<file path="src/rtl/pipe_ctrl_pkg.sv">
`default_nettype none
// ============================================================================
//  Module      : pipe_ctrl_pkg
//  Description : Shared definitions for the RV32I pipeline sequencer:
//                sequencer state encoding and EX operand forwarding selects
//                (also used by the datapath operand muxes).
//  Revision    : 1.0 - initial release
// ============================================================================
package pipe_ctrl_pkg;

  // Sequencer states
  typedef enum logic [1:0] {
    ST_INIT     = 2'd0,
    ST_RUN      = 2'd1,
    ST_MEM_WAIT = 2'd2,
    ST_HALT     = 2'd3
  } hz_state_t;

  // EX operand source selects
  localparam logic [1:0] FWD_RF  = 2'b00;
  localparam logic [1:0] FWD_MEM = 2'b01;
  localparam logic [1:0] FWD_WB  = 2'b10;

  // Forwarding select for one EX source register; the younger MEM result
  // wins over WB, and x0 is never forwarded since it is hardwired to zero.
  function automatic logic [1:0] fwd_sel(
    input logic       mem_wr,
    input logic [4:0] mem_rd,
    input logic       wb_wr,
    input logic [4:0] wb_rd,
    input logic [4:0] rs
  );
    logic [1:0] sel;
    sel = FWD_RF;
    if (mem_wr && (mem_rd != 5'd0) && (mem_rd == rs)) begin
      sel = FWD_MEM;
    end else if (wb_wr && (wb_rd != 5'd0) && (wb_rd == rs)) begin
      sel = FWD_WB;
    end
    return sel;
  endfunction

endpackage : pipe_ctrl_pkg
`default_nettype wire

</file>
<file path="src/rtl/haz_sat_cnt.sv">
`default_nettype none
// ============================================================================
//  Module      : haz_sat_cnt
//  Description : Saturating event counter with enable; holds at all-ones.
//  Revision    : 1.0 - initial release
// ============================================================================
module haz_sat_cnt #(
  parameter int W = 32
) (
  input  logic         clk,
  input  logic         rst_n,
  input  logic         en,
  output logic [W-1:0] cnt
);

  // Count enabled cycles, stopping at the maximum value
  always_ff @(posedge clk or negedge rst_n) begin
    if (!rst_n) begin
      cnt <= '0;
    end else if (en && !(&cnt)) begin
      cnt <= cnt + W'(1);
    end
  end

endmodule : haz_sat_cnt
`default_nettype wire

</file>
<file path="src/rtl/pipe_hazard_ctrl.sv">
`default_nettype none
// ============================================================================
//  Module      : pipe_hazard_ctrl
//  Description : Pipeline sequencer for the 5-stage RV32I core. Produces
//                stage enables, flushes and bubbles, EX forwarding selects,
//                a post-reset flush window and data-memory wait handling
//                with a sticky timeout halt.
//                Optional macro HAZ_PERF_EN adds stall/flush counters;
//                without it the counter ports are tied to zero.
//  Revision    : 1.0 - initial release
// ============================================================================
module pipe_hazard_ctrl
  import pipe_ctrl_pkg::*;
#(
  parameter int INIT_CYC    = 4,
  parameter int MEM_TIMEOUT = 8,
  parameter int PERF_W      = 32
) (
  input  logic              clk,
  input  logic              rst_n,
  input  logic [4:0]        id_rs1,
  input  logic [4:0]        id_rs2,
  input  logic              id_use_rs1,
  input  logic              id_use_rs2,
  input  logic [4:0]        ex_rs1,
  input  logic [4:0]        ex_rs2,
  input  logic [4:0]        ex_rd,
  input  logic              ex_memrd,
  input  logic              ex_regwr,
  input  logic              ex_redirect,
  input  logic [4:0]        mem_rd,
  input  logic              mem_regwr,
  input  logic [4:0]        wb_rd,
  input  logic              wb_regwr,
  input  logic              mem_req,
  input  logic              mem_ready,
  output logic              pc_en,
  output logic              ifid_en,
  output logic              idex_en,
  output logic              exmem_en,
  output logic              pc_sel_redirect,
  output logic              ifid_flush,
  output logic              idex_bubble,
  output logic              memwb_bubble,
  output logic [1:0]        fwd_a,
  output logic [1:0]        fwd_b,
  output logic              halted,
  output logic [PERF_W-1:0] stall_cnt,
  output logic [PERF_W-1:0] flush_cnt
);

  localparam int c_init_w = (INIT_CYC > 1) ? $clog2(INIT_CYC) : 1;
  localparam int c_wait_w = $clog2(MEM_TIMEOUT + 1);

  hz_state_t             r_state, w_next_state;
  logic [c_init_w-1:0]   r_init_cnt, w_init_cnt_nxt;
  logic [c_wait_w-1:0]   r_wait_cnt, w_wait_cnt_nxt;
  logic                  r_halted, w_halted_nxt;
  logic                  w_lu, w_mw, w_freeze;

  // Load-use hazard: ID reads a register the EX load has not produced yet
  assign w_lu = ex_memrd && ex_regwr && (ex_rd != 5'd0) &&
                ((id_use_rs1 && (id_rs1 == ex_rd)) ||
                 (id_use_rs2 && (id_rs2 == ex_rd)));
  assign w_mw = mem_req && !mem_ready;

  assign fwd_a  = fwd_sel(mem_regwr, mem_rd, wb_regwr, wb_rd, ex_rs1);
  assign fwd_b  = fwd_sel(mem_regwr, mem_rd, wb_regwr, wb_rd, ex_rs2);
  assign halted = r_halted;

  // State, window counters and sticky halt flag
  always_ff @(posedge clk or negedge rst_n) begin
    if (!rst_n) begin
      r_state    <= ST_INIT;
      r_init_cnt <= '0;
      r_wait_cnt <= '0;
      r_halted   <= 1'b0;
    end else begin
      r_state    <= w_next_state;
      r_init_cnt <= w_init_cnt_nxt;
      r_wait_cnt <= w_wait_cnt_nxt;
      r_halted   <= w_halted_nxt;
    end
  end

  // Next state and stage controls; a freeze overrides redirect and load-use
  always_comb begin
    w_next_state    = r_state;
    w_init_cnt_nxt  = r_init_cnt;
    w_wait_cnt_nxt  = r_wait_cnt;
    w_halted_nxt    = r_halted;
    w_freeze        = 1'b0;
    pc_en           = 1'b1;
    ifid_en         = 1'b1;
    idex_en         = 1'b1;
    exmem_en        = 1'b1;
    pc_sel_redirect = 1'b0;
    ifid_flush      = 1'b0;
    idex_bubble     = 1'b0;
    memwb_bubble    = 1'b0;

    case (r_state)
      ST_INIT: begin
        pc_en        = 1'b0;
        ifid_flush   = 1'b1;
        idex_bubble  = 1'b1;
        memwb_bubble = 1'b1;
        if (r_init_cnt == c_init_w'(INIT_CYC - 1)) begin
          w_next_state   = ST_RUN;
          w_init_cnt_nxt = '0;
        end else begin
          w_init_cnt_nxt = r_init_cnt + c_init_w'(1);
        end
      end
      ST_RUN: begin
        if (w_mw) begin
          w_freeze       = 1'b1;
          w_next_state   = ST_MEM_WAIT;
          w_wait_cnt_nxt = c_wait_w'(1);
        end else if (ex_redirect) begin
          pc_sel_redirect = 1'b1;
          ifid_flush      = 1'b1;
          idex_bubble     = 1'b1;
        end else if (w_lu) begin
          pc_en       = 1'b0;
          ifid_en     = 1'b0;
          idex_bubble = 1'b1;
        end
      end
      ST_MEM_WAIT: begin
        w_freeze = 1'b1;
        if (mem_ready) begin
          w_next_state   = ST_RUN;
          w_wait_cnt_nxt = '0;
        end else if (r_wait_cnt == c_wait_w'(MEM_TIMEOUT)) begin
          w_next_state = ST_HALT;
          w_halted_nxt = 1'b1;
        end else begin
          w_wait_cnt_nxt = r_wait_cnt + c_wait_w'(1);
        end
      end
      ST_HALT: begin
        w_freeze = 1'b1;
      end
      default: begin
        w_next_state = ST_INIT;
      end
    endcase

    if (w_freeze) begin
      pc_en           = 1'b0;
      ifid_en         = 1'b0;
      idex_en         = 1'b0;
      exmem_en        = 1'b0;
      pc_sel_redirect = 1'b0;
      ifid_flush      = 1'b0;
      idex_bubble     = 1'b0;
      memwb_bubble    = 1'b1;
    end
  end

`ifdef HAZ_PERF_EN
  logic w_stall_ev, w_flush_ev;

  // Stalls are counted while running or waiting on memory, flushes only in RUN
  assign w_stall_ev = !pc_en && ((r_state == ST_RUN) || (r_state == ST_MEM_WAIT));
  assign w_flush_ev = ifid_flush && (r_state == ST_RUN);

  haz_sat_cnt #(.W(PERF_W)) u_stall_cnt (
    .clk   (clk),
    .rst_n (rst_n),
    .en    (w_stall_ev),
    .cnt   (stall_cnt)
  );

  haz_sat_cnt #(.W(PERF_W)) u_flush_cnt (
    .clk   (clk),
    .rst_n (rst_n),
    .en    (w_flush_ev),
    .cnt   (flush_cnt)
  );
`else
  assign stall_cnt = '0;
  assign flush_cnt = '0;
`endif

endmodule : pipe_hazard_ctrl
`default_nettype wire

</file>
<file path="config.mk">
export PLATFORM = ihp-sg13g2
export DESIGN_NAME = pipe_hazard_ctrl
export DESIGN_NICKNAME = d
export VERILOG_FILES = /design/src/rtl/pipe_ctrl_pkg.sv /design/src/rtl/haz_sat_cnt.sv /design/src/rtl/pipe_hazard_ctrl.sv
export SDC_FILE = /design/constraint.sdc
export NUM_CORES = 1
export LEC_CHECK = 0
export BUFFER_PORTS_ARGS = -buffer_cell sg13g2_buf_2
export CELL_PAD_IN_SITES_DETAIL_PLACEMENT = 1
export CELL_PAD_IN_SITES_GLOBAL_PLACEMENT = 1
export CORE_MARGIN = 30
export CORE_UTILIZATION = 23
export CTS_BUF_LIST = sg13g2_buf_8 sg13g2_buf_16
export CTS_CLUSTER_SIZE = 4
export DETAILED_ROUTE_END_ITERATION = 10
export GPL_TIMING_DRIVEN = 0
export HOLD_SLACK_MARGIN = 0.15
export PLACE_DENSITY = 0.78
export SYNTH_ARGS = -nofsm -noshare
export SYNTH_HDL_FRONTEND = slang
export SYNTH_SLANG_ARGS = --single-unit
</file>
<file path="constraint.sdc">
create_clock -name clk -period 1 [get_ports clk]
set_clock_uncertainty 0.2 [all_clocks]
set_input_delay 0.15 -clock clk [delete_from_list [all_inputs] [get_ports clk]]
set_output_delay 0.15 -clock clk [all_outputs]
set_load 0.01 [all_outputs]
</file>
### Yosys cells after proc, flatten, opt, wreduce, memory -nomap -nowiden

Cells that the tools add are included.

| storage, ports and cells | value |
|---|---|
| word-level logic and storage cells | 83 |
| input port bits | 46 |
| output and inout bits | 77 |
| register bits | 9 |

| cells by class | value |
|---|---|
| reductions and logical operators | 24 |
| bitwise logic cells | 1 |
| equality and inequality tests | 15 |
| multiplexer cells | 37 |
| $add $sub $neg | 2 |

Operator list:

| cell | count |
|---|---|
| 5-bit equality test | 6 |
| 1-bit 2-to-1 mux | 19 |
| 2-bit 2-to-1 mux | 9 |
| 5-bit nonzero test | 3 |
| 1-bit logical AND | 12 |
| 4-bit 2-to-1 mux | 3 |
| 1-bit case mux with 2 select lines | 4 |
| 4-bit case mux with 2 select lines | 1 |
| 2-bit equality test (second input constant) | 3 |
| 3-bit inequality test (second input constant) | 2 |
| 2-bit case mux with 3 select lines | 1 |
| 3-bit AND reduction | 2 |
| 4-bit by 1-bit adder with 4-bit output (second input constant) | 1 |
| 4-bit equality test (second input constant) | 1 |
| 2-bit inequality test (second input constant) | 2 |
| 4-bit AND reduction | 1 |
| 3-bit nonzero test | 1 |
| 2-bit by 1-bit adder with 2-bit output (second input constant) | 1 |
| 2-bit by 1-bit equality test with 1-bit output (second input constant) | 1 |
| 2-bit logical NOT | 1 |
| 2-bit nonzero test | 1 |
| 2-bit OR reduction | 1 |
| 1-bit logical NOT | 1 |
| 1-bit logical OR | 1 |
| 1-bit inverter | 1 |

### Depth between registers and ports, before layout

Gate-level depths: netlist of the first run.

| depth | value |
|---|---|
| depth in word-level cells | 9 |
| mapped depth | 6 |
| depth with buffers taken out | 5 |

### Worst setup path after synthesis of the first run

Ideal clock, no wire load.

| path | value |
|---|---|
| path type | input to output |
| start | input mem_rd[2] |
| end | output fwd_a[1] |
| path slack | -133 ps |
| data arrival time | 783 ps |
| required time | 650 ps |
| buffers on the path | 0 |
| stages | 4 |
| cell sequence | or4_1 -> o21ai_1 -> nor4_1 -> nor4_1 |

| on the way | value |
|---|---|
| cells in the longest elaborated chain, start to end | 4 |
| elaborated cells on any way between the ends | 5 |
| classes of those cells | eq/ne (1); mux (1); reduce/logical (3) |

RTL lines:

| element | RTL line | text |
|---|---|---|
| start: declaration | pipe_hazard_ctrl.sv:31 | `input logic [4:0] mem_rd,` |
| 5-bit nonzero test | pipe_ctrl_pkg.sv:35 | `if (mem_wr && (mem_rd != 5'd0) && (mem_rd == rs)) begin` |
| 1-bit logical AND | pipe_ctrl_pkg.sv:35 |  |
| 1-bit logical AND (*) | pipe_ctrl_pkg.sv:35 |  |
| 2-bit 2-to-1 mux (*) | pipe_ctrl_pkg.sv:35 |  |
| end: declaration | pipe_hazard_ctrl.sv:45 | `output logic [1:0] fwd_a,` |

Mark *: on every way between the ends. The rest lies on a longest branch, timed or not.

### Worst setup path after layout of the first run

| path | value |
|---|---|
| start | register r_state[1] |
| end | output ifid_en |

| on the way | value |
|---|---|
| cells in the longest elaborated chain, start to end | 4 |
| elaborated cells on any way between the ends | 7 |
| classes of those cells | eq/ne (3); mux (3); reduce/logical (1) |

RTL lines:

| element | RTL line | text |
|---|---|---|
| start: declaration | pipe_hazard_ctrl.sv:55 | `hz_state_t r_state, w_next_state;` |
| start signal: assignment | pipe_hazard_ctrl.sv:79 | `r_state <= w_next_state;` |
| 2-bit equality test | pipe_hazard_ctrl.sv:102 | `case (r_state)` |
| 2-bit OR reduction (no line) | n/a |  |
| 1-bit case mux with 2 select lines | pipe_hazard_ctrl.sv:102 |  |
| 1-bit 2-to-1 mux (*) | pipe_hazard_ctrl.sv:150 | `if (w_freeze) begin` |
| end: declaration | pipe_hazard_ctrl.sv:38 | `output logic ifid_en,` |

Marked as above.

==> impl_results.rst, run 1 <==
.. list-table::
   :header-rows: 1

   * - Metric
     - Value
   * - Fill cell count
     - 651
   * - Violations in the final reports
     - setup timing
   * - Half-perimeter wire length after placement
     - between 7000 and 8000 um
   * - Final net count
     - around 370
   * - R2r endpoint
     - r_state[0]
   * - Number of global-route vias before repair
     - between 1000 and 1500
   * - Setup Slack @ Placement
     - -0.413 ns
   * - GRT Total Usage
     - 5.23%
   * - Result of the run
     - complete, but fails checks
   * - Worst slew margin relative to its limit
     - about nine tenths
   * - Path type of the worst min-delay path
     - reg2reg
   * - Worst Max-Slew Pin Slew
     - around 0.24 ns
   * - CP cell instances
     - buf_8 > buf_8 > nor2_2 > nand2b_2 > nor2b_1 > a221oi_1 > buf_2
   * - Switching share of power
     - 31.2%
   * - Initial standard-cell utilization of the core
     - 24.0%
   * - Worst Setup EP
     - ifid_en
   * - Max VDD drop
     - roughly 5200 uV
   * - Max capacitance violation total
     - 0
   * - Biggest cell delay along the critical path
     - ~0.19 ns
   * - Number of cells after detailed placement
     - 300
   * - Worst hold path cell count
     - 1
   * - Area Overhead vs Synth
     - 88.5%
   * - Hold Fails Final Rpt
     - 0
   * - Dominant cell type by count on the critical path
     - buf_8
   * - Avg Synthesized Cell Area
     - ~12 um2
   * - Critical-path maximum fanout
     - 4
   * - Worst hold-check slack
     - about 0.08 ns
   * - Count of mapped cells out of synthesis
     - 176
   * - Most common cell after layout, fill and taps aside
     - buf_1
   * - Number of setup violations in the final report
     - 17
   * - Via count
     - roughly 1400
   * - Hold-fix buffer count after cts
     - 3
   * - GRT overflow
     - 0
   * - Pins over their fanout limit
     - 0
   * - Total number of yosys warnings
     - 1
   * - Overall die height
     - around 150 um
   * - Synthesized area
     - just over 2000 um2
   * - Final Cycle Share
     - 133%
   * - Ratio of cells with drive above 1 in the final layout
     - between 20% and 30%
   * - F_max
     - about 0.75 GHz
   * - Worst skew pair latency
     - 0.13 ns
   * - GP Congestion
     - 0.548
   * - First-pass GRT wire length
     - ~13000 um
   * - Internal reg-to-reg setup slack
     - -0.25 ns
   * - Clk buf depth
     - 2
   * - Startpoint Class
     - flip-flop
   * - H-Tree Level Count
     - 1
   * - Start of the worst register-to-register path
     - r_state[1]
   * - TAP cells
     - 0
   * - Pin count of the biggest net entering global routing
     - 9
   * - Width of the die
     - roughly 150 um
   * - Leakage power
     - between 200 and 300 nW
   * - Post-route non-filler standard cell count
     - approximately 320
   * - Number of sinks driven by the clock tree
     - 9
   * - Most used flip-flop cell after synthesis
     - dfrbpq_1
   * - Area of the die
     - 23800 um2
   * - Internal power
     - approximately 1.6 mW
   * - Number of iterations in the first detailed-routing pass
     - 4
   * - Wire per inst
     - ~31 um
   * - Number of antenna violations at the first check in global routing
     - 0
   * - Total inserted antenna cells
     - 0
   * - Arr. time, crit path
     - ~1 ns
   * - Final max-slew violation count
     - 0
   * - Post-route ant nets
     - 0
   * - Count of boundary I/O pins
     - 123
   * - Flop and latch count out of synthesis
     - 9
   * - Placeable core area
     - about 8500 um2
   * - Clock transition at the register clock pins on the worst setup and hold paths after CTS
     - approximately 0.03 ns
   * - Crit path from
     - r_state[1]
   * - DR DRC count
     - 0
   * - Sequential power share
     - approximately a third
   * - Clock power frac
     - 14.3%
   * - Number of cell instances on the worst register-to-register path
     - 9
   * - Type of destination of the critical path
     - output port
   * - Crit-path slowest cell
     - dfrbpq_2
   * - Power dissipated by switching net loads
     - about 720 uW
   * - Power density of the placed cells
     - between 500 and 600 nW/um2
   * - Unrepaired setup endpoints after global routing
     - yes
   * - Cts bufs inserted
     - 3
   * - Number of input and output port buffers inserted
     - 58
   * - CTS root buffer
     - buf_8
   * - Sequential fraction of the synthesis area
     - a little over a fifth
   * - Distinct cell type count after synthesis
     - 23
   * - Commonest non-fill, non-tap cells in the layout
     - buf_1 (77), tielo (64), buf_2 (45)
   * - Post-route setup slack
     - -0.328 ns
   * - Utilization after layout
     - between 40% and 50%
   * - Shortest clock period the worst path allows after layout
     - ~1.3 ns
   * - Gate power share
     - a little over half
   * - CP required
     - 0.65 ns
   * - Critical path class
     - reg2out
   * - Initial drt markers
     - between 50 and 60
   * - Via-per-instance ratio
     - roughly 4.3
   * - TritonCTS clock tree
     - built
   * - Overall routed net length
     - 9910 um
   * - Row count
     - 24
-- logic make-up after synthesis --
group	after synthesis	synth area share [%]
AND/OR/NAND/NOR	40	18.6
other	1	0.356
AO/OA/AOI/OAI	19	9.42
XOR/XNOR	34	24.2
buffers and inverters	73	25.9
flip-flops	9	21.6
-- cells in the mapped netlist (3+ instances only) --
cell type  count  share of area [%]
nor4_1         8                4.3
or4_1          4                2.8
xor2_1        23                 16
xnor2_1       11                7.8
dfrbpq_1       9                 22
o21ai_1        5                2.2
nand3_1        5                2.2
nand2_1        4                1.4
a21oi_1        8                3.6
nor2_1         8                2.8
inv_1          6                1.6
buf_1         65                 23
nor2b_1        5                2.2
a21o_1         3                1.9
-- worst max-delay path, delay by kind of cell (launching register included) --
kind            cells  cell delay [ns]
simple gates        3             0.28
buf+inv             3             0.27
flops               1             0.19
compound gates      1             0.10
-- per-stage QoR --
stage	TNS (ns)	cell area, um2	power (mW)
2_1_floorplan	-0.396	2520	1.16
3_3_place_gp	-2.37	3050	1.41
3_5_place_dp	-3.59	3070	1.44
4_1_cts	-2.96	3690	2.02
5_1_grt	-4.44	3850	2.40
6_report	-3.65	3850	2.30
-- per-layer routing --
| metal | vias to the layer above | GRT usage [%] | routed length (um) |
|---|---|---|---|
| Metal1 | 750 | - | - |
| Metal2 | 633 | 16.7 | 6970 |
| Metal3 | 11 | 5.55 | 2860 |
| Metal4 | 0 | 0 | 73 |
| Metal5 | - | 0 | 0 |
-- layout make-up --
cell class                      instances  area, um2  area share [%]
Multi-Input combinational cell         93       1180            30.6
Timing Repair Buffer                   79       1150            29.9
Buffer                                 66        495            12.9
Tie cell                               64        464            12.1
Sequential cell                         9        445            11.6
Clock buffer                            3       70.8            1.84
Inverter                                6       38.1           0.990
Clock inverter                          1       5.44           0.141
-- power by group through the flow --
stage / Sequential (mW) / Clock (mW) / Combinational [mW]
6_report: 0.759 / 0.328 / 1.21
5_1_grt: 0.772 / 0.345 / 1.29
4_1_cts: 0.739 / 0.334 / 0.948
3_5_place_dp: 0.741 / 0 / 0.697
3_3_place_gp: 0.736 / 0 / 0.670
2_1_floorplan: 0.721 / 0 / 0.438
-- worst min-delay path by stage --
stage	start	end	slack [ns]
2_1_floorplan	rst_n	halted	0.05
3_3_place_gp	r_init_cnt[1]	r_init_cnt[1]	0.07
3_5_place_dp	r_init_cnt[1]	r_init_cnt[1]	0.08
4_1_cts	mem_ready	r_wait_cnt[1]	0.08
5_1_grt	r_init_cnt[0]	r_init_cnt[0]	0.12
6_report	r_init_cnt[1]	r_init_cnt[1]	0.08
-- registers in the layout, summed over array words and instances, names as in the netlist --
name        count
r_wait_cnt      4
halted          1
r_init_cnt      2
r_state         2
-- repair_timing --
action	4_1_cts	5_1_grt
setup endpoints to repair	18	19
setup buffers	12	5
gates resized for setup	39	16
endpoints found under the hold margin	8	4
pin swaps	23	11
cloned	0	0
No activity file was read; power rests on OpenSTA's default activity.
==> run 2: changes to the inputs <==
--- a/config.mk
+++ b/config.mk
@@ -8,6 +8,7 @@
 export BUFFER_PORTS_ARGS = -buffer_cell sg13g2_buf_2
 export CELL_PAD_IN_SITES_DETAIL_PLACEMENT = 1
 export CELL_PAD_IN_SITES_GLOBAL_PLACEMENT = 1
+export CORE_ASPECT_RATIO = 1.4
 export CORE_MARGIN = 30
 export CORE_UTILIZATION = 23
 export CTS_BUF_LIST = sg13g2_buf_8 sg13g2_buf_16
@@ -16,6 +17,7 @@
 export GPL_TIMING_DRIVEN = 0
 export HOLD_SLACK_MARGIN = 0.15
 export PLACE_DENSITY = 0.78
+export SLEW_MARGIN = 20
 export SYNTH_ARGS = -nofsm -noshare
 export SYNTH_HDL_FRONTEND = slang
 export SYNTH_SLANG_ARGS = --single-unit
==> run 2 against run 1 <==
Against the previous run: count of clock-buffer cells in the layout is the same; via count decreased by 4.1%; final area shrank 1.3%; worst hold slack gained 0.0095 ns; the run still ends with setup timing unresolved; clock power shrank 2%; die area rose by 0.68%; sequential power is 0.5% lower; wire length fell by 9.1%; combinational power about the same; fmax is 0.57% higher.
==> impl_results.rst, run 2 (synthesis gave the netlist of run 1 again) <==
.. list-table::
   :header-rows: 1

   * - Metric
     - Value
   * - Result of the run
     - complete, but fails checks
   * - Violations in the final reports
     - setup timing
   * - Unrepaired setup endpoints after global routing
     - yes
   * - Power density of the placed cells
     - 605 nW/um2 (+1.3%)
   * - Routed wl Metal3
     - 4070 um (+42%)
   * - Via count
     - 1337 (-4.1%)
   * - Placeable core area
     - 8680 um2 (+2.2%)
   * - Most crowded layer after global routing
     - Metal2
   * - CP cell instances
     - buf_16 > xor2_1 > nor4_2 > nand3_1 > a22oi_1 > a21o_1 > buf_2
   * - Worst skew pair latency
     - 0.12 ns (about the same)
   * - Number of setup violations in the final report
     - 18 (+1)
   * - Number of global-route vias before repair
     - 1426 (-2.3%)
   * - Post-route ant nets
     - 0 (unchanged)
   * - Count of boundary I/O pins
     - 123 (unchanged)
   * - Hold worst-path end
     - r_init_cnt[1]
   * - F_max
     - 0.757 GHz (+0.57%)
   * - Number of sinks driven by the clock tree
     - 9 (unchanged)
   * - Internal reg-to-reg setup slack
     - -0.18 ns (+0.07 ns)
   * - Leakage power
     - 292 nW (+2.5%)
   * - CTS root buffer
     - buf_8
   * - Pins over their fanout limit
     - 0 (unchanged)
   * - Startpoint of the tightest hold check path
     - r_init_cnt[1]
   * - Critical path class
     - in2out
   * - Most common cell after layout, fill and taps aside
     - buf_1
   * - Cts bufs inserted
     - 3 (unchanged)
   * - Arr. time, crit path
     - 0.97 ns (about the same)
   * - Path type of the worst min-delay path
     - reg2reg
   * - Metal2 wire length
     - 4900 um (-30%)
   * - Family of cells with the greatest summed delay on the critical path
     - compound AO/OA/AOI/OAI gates
   * - Critical-path maximum fanout
     - 3 (-1)
   * - Pin count of the biggest net entering global routing
     - 9 (unchanged)
   * - GRT overflow
     - 0 (unchanged)
   * - Area Overhead vs Synth
     - 86.0%
   * - Area of the die
     - 23900 um2 (+0.68%)
   * - Crit-path slowest cell
     - a22oi_1
   * - Worst Max-Slew Pin Slew
     - 0.241 ns (-0.00116 ns)
   * - Hold-fix buffer count after cts
     - 3 (unchanged)
   * - Type of destination of the critical path
     - output port
   * - Row count
     - 29 (+21%)
   * - Half-perimeter wire length after placement
     - 7520 um (-4.0%)
   * - Max VDD drop
     - 4600 uV (-12%)
   * - TritonCTS clock tree
     - built
   * - H-Tree Level Count
     - 1 (unchanged)
   * - TAP cells
     - 0 (unchanged)
   * - Max capacitance violation total
     - 0 (unchanged)
   * - Buffers and inverters on the worst path
     - 2 (-1)
   * - Clock transition at the register clock pins on the worst setup and hold paths after CTS
     - 0.02 ns (about the same)
   * - Initial standard-cell utilization of the core
     - 23.5% (-0.53 points)
   * - CP required
     - 0.65 ns (about the same)
   * - Hold Fails Final Rpt
     - 0 (unchanged)
   * - Post-route setup slack
     - -0.321 ns (+0.00751 ns)
   * - Final net count
     - 376 (+2.2%)
   * - Start of the worst register-to-register path
     - r_state[0]
   * - Count of cell instances traversed by the critical path
     - 7 (unchanged)
   * - Fill cell count
     - 682 (+4.8%)
   * - Biggest cell delay along the critical path
     - 0.16 ns (-0.03 ns)
   * - Routed length on Metal4
     - 37 um (-49%)
   * - DR DRC count
     - 0 (unchanged)
   * - Number of iterations in the first detailed-routing pass
     - 4 (unchanged)
   * - Max FFs per register
     - 4 (unchanged)
   * - GP Congestion
     - 0.608 (+11%)
   * - Number of cell instances on the worst register-to-register path
     - 7 (-2)
   * - Startpoint Class
     - primary input
   * - Worst hold path cell count
     - 1 (unchanged)
   * - GRT Total Usage
     - 4.79% (-0.44 points)
   * - Utilization after layout
     - 43.7% (-1.6 points)
   * - Width of the die
     - 140 um (-9.5%)
   * - Worst slew margin relative to its limit
     - 90.4% (about the same)
   * - Registers with the most flip-flops
     - r_wait_cnt x4, r_init_cnt x2, r_state x2
   * - R2r endpoint
     - r_wait_cnt[3]
   * - Global Route Metal2 Usage
     - 12.0% (-4.7 points)
   * - Final Cycle Share
     - 132% (-0.75 points)
   * - Initial drt markers
     - 35 (-38%)
   * - Overall die height
     - 171 um (+11%)
   * - Overall routed net length
     - 9010 um (-9.1%)
   * - Metal3 Use GR
     - 7.71% (+2.2 points)
   * - Wire per inst
     - 27.4 um (-11%)
   * - Total inserted antenna cells
     - 0 (unchanged)
   * - Metal4 Use GR
     - 0% (unchanged)
   * - Worst hold-check slack
     - 0.0895 ns (+0.00953 ns)
   * - First-pass GRT wire length
     - 12000 um (-7.1%)
   * - Commonest non-fill, non-tap cells in the layout
     - buf_1 (82), tielo (64), buf_2 (52)
   * - Number of antenna violations at the first check in global routing
     - 0 (unchanged)
   * - Shortest clock period the worst path allows after layout
     - 1.32 ns (-0.00751 ns)
   * - Final max-slew violation count
     - 0 (unchanged)
   * - Register with the most flip-flops
     - r_wait_cnt
   * - Via-per-instance ratio
     - 4.06 (-6.4%)
   * - Clk buf depth
     - 2 (unchanged)
   * - Number of input and output port buffers inserted
     - 58 (unchanged)
   * - Ratio of cells with drive above 1 in the final layout
     - 28.9% (+1.1 points)
-- run 2: how the worst max path moves through the flow --
stage          startpoint           to  slack [ns]
2_1_floorplan   id_rs2[0]  idex_bubble       -0.09
3_3_place_gp     ex_rd[0]  idex_bubble       -0.38
3_5_place_dp   r_state[0]  idex_bubble       -0.39
4_1_cts         id_rs2[1]  idex_bubble       -0.32
5_1_grt         id_rs2[1]  idex_bubble       -0.35
6_report        id_rs2[1]  idex_bubble       -0.32
-- run 2: report_power, final --
part	switching (mW)	internal [mW]
Combinational	0.536	0.683
Sequential	0.0855	0.669
Clock	0.0994	0.224
-- run 2: routing by layer --
metal	share of wire [%]	up-vias
Metal3	45	6
Metal5	0	-
Metal1	-	764
Metal4	0.41	0
Metal2	54	567
-- run 2: area by class of cell --
cell class / count / area [um2] / share of cell area [%]
inverters: 6 / 45.4 / 1.19
clock inverters: 1 / 5.44 / 0.143
tie cells: 64 / 464 / 12.2
clock buffers: 3 / 70.8 / 1.86
plain buffers: 66 / 486 / 12.8
flip-flops and latches: 9 / 443 / 11.7
multi-input cells: 93 / 1200 / 31.6
repair buffers: 87 / 1080 / 28.5
-- run 2: what timing repair did --
item                       CTS  global route
setup buffers               20            12
gates cloned                 0             0
resized for setup           39            18
hold endpoints to repair     8             3
pin swaps                   28             7
setup endpoints to repair   19            21
-- run 2: worst reg2reg max path: stages (launching register included) --
cell	delay, ns
dfrbpq_2	0.20
buf_8	0.09
buf_16	0.08
buf_1	0.07
nor2b_2	0.09
nand4_1	0.14
xnor2_1	0.10
and2_1	0.10
-- run 2: per-stage QoR --
stage	setup slack, ns	TNS [ns]	total power [mW]	instances	instance area, um2
2_1_floorplan	-0.0928	-0.396	1.16	239	2520
3_3_place_gp	-0.381	-2.38	1.40	297	3050
3_5_place_dp	-0.392	-3.59	1.44	300	3070
4_1_cts	-0.318	-3.13	2.13	326	3680
5_1_grt	-0.354	-4.15	2.42	329	3800
6_report	-0.321	-3.30	2.30	329	3800
==> run 3: changes to the inputs <==
--- a/config.mk
+++ b/config.mk
@@ -10,13 +10,14 @@
 export CELL_PAD_IN_SITES_GLOBAL_PLACEMENT = 1
 export CORE_ASPECT_RATIO = 1.4
 export CORE_MARGIN = 30
-export CORE_UTILIZATION = 23
+export CORE_UTILIZATION = 28
 export CTS_BUF_LIST = sg13g2_buf_8 sg13g2_buf_16
 export CTS_CLUSTER_SIZE = 4
 export DETAILED_ROUTE_END_ITERATION = 10
+export GPL_ROUTABILITY_DRIVEN = 1
 export GPL_TIMING_DRIVEN = 0
 export HOLD_SLACK_MARGIN = 0.15
-export PLACE_DENSITY = 0.78
+export PLACE_DENSITY = 0.89
 export SLEW_MARGIN = 20
 export SYNTH_ARGS = -nofsm -noshare
 export SYNTH_HDL_FRONTEND = slang
==> constraint.sdc (replaced) <==
create_clock -name clk -period 1.56 [get_ports clk]
set_clock_uncertainty 0.2 [all_clocks]
set_input_delay 0.234 -clock clk [delete_from_list [all_inputs] [get_ports clk]]
set_output_delay 0.234 -clock clk [all_outputs]
set_load 0.01 [all_outputs]
==> run 3 against run 2 <==
Against the previous run: the flow now finishes without violations; critical path depth did not move; global-route usage grew 0.57 points; flip-flop and latch count stayed put; wire length down 2.4%; core utilization grew 3.5 points; critical path type unchanged; critical endpoint unchanged.
==> impl_results.rst, run 3 (synthesis gave the netlist of run 1 again) <==
.. list-table::
   :header-rows: 1

   * - Metric
     - Value
   * - Number of input and output port buffers inserted
     - 58 (unchanged)
   * - Width of the die
     - 132 um (-5.3%)
   * - Buffers and inverters on the worst path
     - 2 (unchanged)
   * - Half-perimeter wire length after placement
     - 7970 um (+5.9%)
   * - Max FFs per register
     - 4 (unchanged)
   * - Leakage power
     - 215 nW (-27%)
   * - Number of global-route vias before repair
     - 1357 (-4.8%)
   * - Number of antenna violations at the first check in global routing
     - 0 (unchanged)
   * - GRT Total Usage
     - 5.36% (+0.57 points)
   * - Unrepaired setup endpoints after global routing
     - yes
   * - TritonCTS clock tree
     - built
   * - F_max
     - ~0.65 GHz
   * - Gate power share
     - 43.8% (-9.3 points)
   * - Routed wl Metal3
     - 3850 um (-5.5%)
   * - Ratio of cells with drive above 1 in the final layout
     - 22.2% (-6.7 points)
   * - Placeable core area
     - 7030 um2 (-19%)
   * - Crit path from
     - ex_rd[1]
   * - Worst hold-check slack
     - 0.157 ns (+0.0674 ns)
   * - Clk buf depth
     - 2 (unchanged)
   * - Type of destination of the critical path
     - output port
   * - Via count
     - 1316 (-1.6%)
   * - CP required
     - 1.13 ns (+0.48 ns)
   * - Final net count
     - 358 (-4.8%)
   * - Via-per-instance ratio
     - 4.23 (+4.1%)
   * - DR DRC count
     - 0 (unchanged)
   * - Metal2 wire length
     - 4830 um (-1.5%)
   * - Clock power frac
     - 17.3% (+3.2 points)
   * - Worst slew margin relative to its limit
     - 88.2% (-2.2 points)
   * - Utilization after layout
     - 47.2% (+3.5 points)
   * - Count of boundary I/O pins
     - 123 (unchanged)
   * - Internal power
     - 828 uW (-47%)
   * - Arr. time, crit path
     - 1.09 ns (+0.12 ns)
   * - Power density of the placed cells
     - 363 nW/um2 (-40%)
   * - Commonest non-fill, non-tap cells in the layout
     - buf_1 (70), tielo (64), buf_2 (57)
   * - Area Overhead vs Synth
     - 62.6%
   * - Register with the most flip-flops
     - r_wait_cnt
   * - Pin count of the biggest net entering global routing
     - 9 (unchanged)
   * - Switching share of power
     - 31.3% (-0.10 points)
   * - Final max-slew violation count
     - 0 (unchanged)
   * - Registers with the most flip-flops
     - r_wait_cnt x4, r_init_cnt x2, r_state x2
   * - Critical path class
     - in2out
   * - Initial standard-cell utilization of the core
     - 29.0% (+5.5 points)
   * - Overall routed net length
     - 8800 um (-2.4%)
   * - Shortest clock period the worst path allows after layout
     - about 1.5 ns
   * - Number of iterations in the first detailed-routing pass
     - 4 (unchanged)
   * - Clock transition at the register clock pins on the worst setup and hold paths after CTS
     - 0.02 ns (about the same)
   * - Wire per inst
     - 28.3 um (+3.3%)
   * - TAP cells
     - 0 (unchanged)
   * - Sequential power share
     - 39.0% (+6.1 points)
   * - Crit-path slowest cell
     - a22oi_1
   * - Total inserted antenna cells
     - 0 (unchanged)
   * - Start of the worst register-to-register path
     - r_state[1]
   * - Initial drt markers
     - 63 (+80%)
   * - Number of sinks driven by the clock tree
     - 9 (unchanged)
   * - Critical-path maximum fanout
     - 3 (unchanged)
   * - Worst Max-Slew Pin Slew
     - 0.296 ns (+0.0547 ns)
   * - Most common cell after layout, fill and taps aside
     - buf_1
   * - Family of cells with the greatest summed delay on the critical path
     - compound AO/OA/AOI/OAI gates
   * - GP Congestion
     - 0.615 (+1.1%)
   * - Max capacitance violation total
     - 0 (unchanged)
   * - Final Cycle Share
     - around 98%
   * - Path type of the worst min-delay path
     - reg2reg
   * - Cts bufs inserted
     - 3 (unchanged)
   * - Biggest cell delay along the critical path
     - 0.18 ns (+0.02 ns)
   * - Row count
     - 26 (-10%)
   * - Power dissipated by switching net loads
     - 377 uW (-48%)
   * - CTS root buffer
     - buf_8
   * - Routed length on Metal4
     - 121 um (+230%)
   * - Pins over their fanout limit
     - 0 (unchanged)
   * - Area of the die
     - 21300 um2 (-11%)
   * - Worst skew pair latency
     - 0.13 ns (about the same)
   * - Hold Fails Final Rpt
     - 0 (unchanged)
   * - Result of the run
     - finished, final reports clean
   * - GRT overflow
     - 0 (unchanged)
   * - Startpoint of the tightest hold check path
     - r_wait_cnt[3]
   * - Max VDD drop
     - 3130 uV (-32%)
   * - Post-route ant nets
     - 0 (unchanged)
   * - Number of setup violations in the final report
     - 0 (-18)
   * - Overall die height
     - 161 um (-6.1%)
   * - CP cell instances
     - buf_16 > xor2_1 > nor4_2 > nand3_1 > a22oi_1 > a21o_1 > buf_2
   * - H-Tree Level Count
     - 1 (unchanged)
   * - Startpoint Class
     - primary input
   * - First-pass GRT wire length
     - 11900 um (-1.6%)
[run 3: worst paths after layout]
path / endpoint / slack (ns) / depth (start not counted)
min in group asynchronous: r_wait_cnt[1] / 0.45 / 2
worst min-delay path: r_wait_cnt[3] / 0.16 / 2
worst max-delay path: idex_bubble / 0.03 / 7
worst min register to register: r_wait_cnt[3] / 0.16 / 2
worst max register to register: r_wait_cnt[0] / 0.32 / 7
max in group asynchronous: r_init_cnt[1] / 0.42 / 3
[run 3: what timing repair did]
item | CTS | global route
resized for setup | 3 | 7
endpoints found under the hold margin | 4 | 0
endpoints found under the setup margin | 3 | 5
setup buffers | 3 | 0
hold buffers | 4 | 0
cloned | 0 | 0
pin swaps | 3 | 10
[run 3: metrics by stage]
step | power, mW | area [um2] | setup TNS, ns | std cells | worst slack, ns
floorplan | 0.741 | 2500 | 0 | 239 | 0.259
global placement | 0.892 | 3020 | -0.0107 | 297 | -0.0107
detailed placement | 0.922 | 3050 | -0.0886 | 300 | -0.0427
CTS | 1.18 | 3230 | 0 | 311 | 0.00308
global route | 1.29 | 3320 | -0.155 | 311 | -0.0714
finish | 1.21 | 3320 | 0 | 311 | 0.0326
[run 3: area by class of cell]
class                   instances  area [um2]
multi-input cells              93        1110
flip-flops and latches          9         441
clock inverters                 1        5.44
tie cells                      64         464
inverters                       6        32.7
fillers                       568        3710
plain buffers                  67         495
clock buffers                   3        70.8
repair buffers                 68         702
[run 3: worst min-delay path: stages, from the launching register on]
cell and delay, ns:
dfrbpq_1 0.18, xnor2_1 0.07, and2_1 0.07
[run 3: power by group through the flow]
stage / sequential, mW / combinational (mW) / clock [mW]
6_report: 0.470 / 0.528 / 0.208
5_1_grt: 0.475 / 0.590 / 0.221
4_1_cts: 0.469 / 0.501 / 0.212
3_5_place_dp: 0.476 / 0.446 / 0
3_3_place_gp: 0.472 / 0.420 / 0
2_1_floorplan: 0.462 / 0.279 / 0
[run 3: routing by layer]
metal | vias up | track usage [%] | share of wire [%]
Metal5 | - | 0 | 0
Metal1 | 726 | - | -
Metal4 | 0 | 0 | 1.4
Metal2 | 568 | 13.6 | 55
Metal3 | 22 | 8.40 | 44
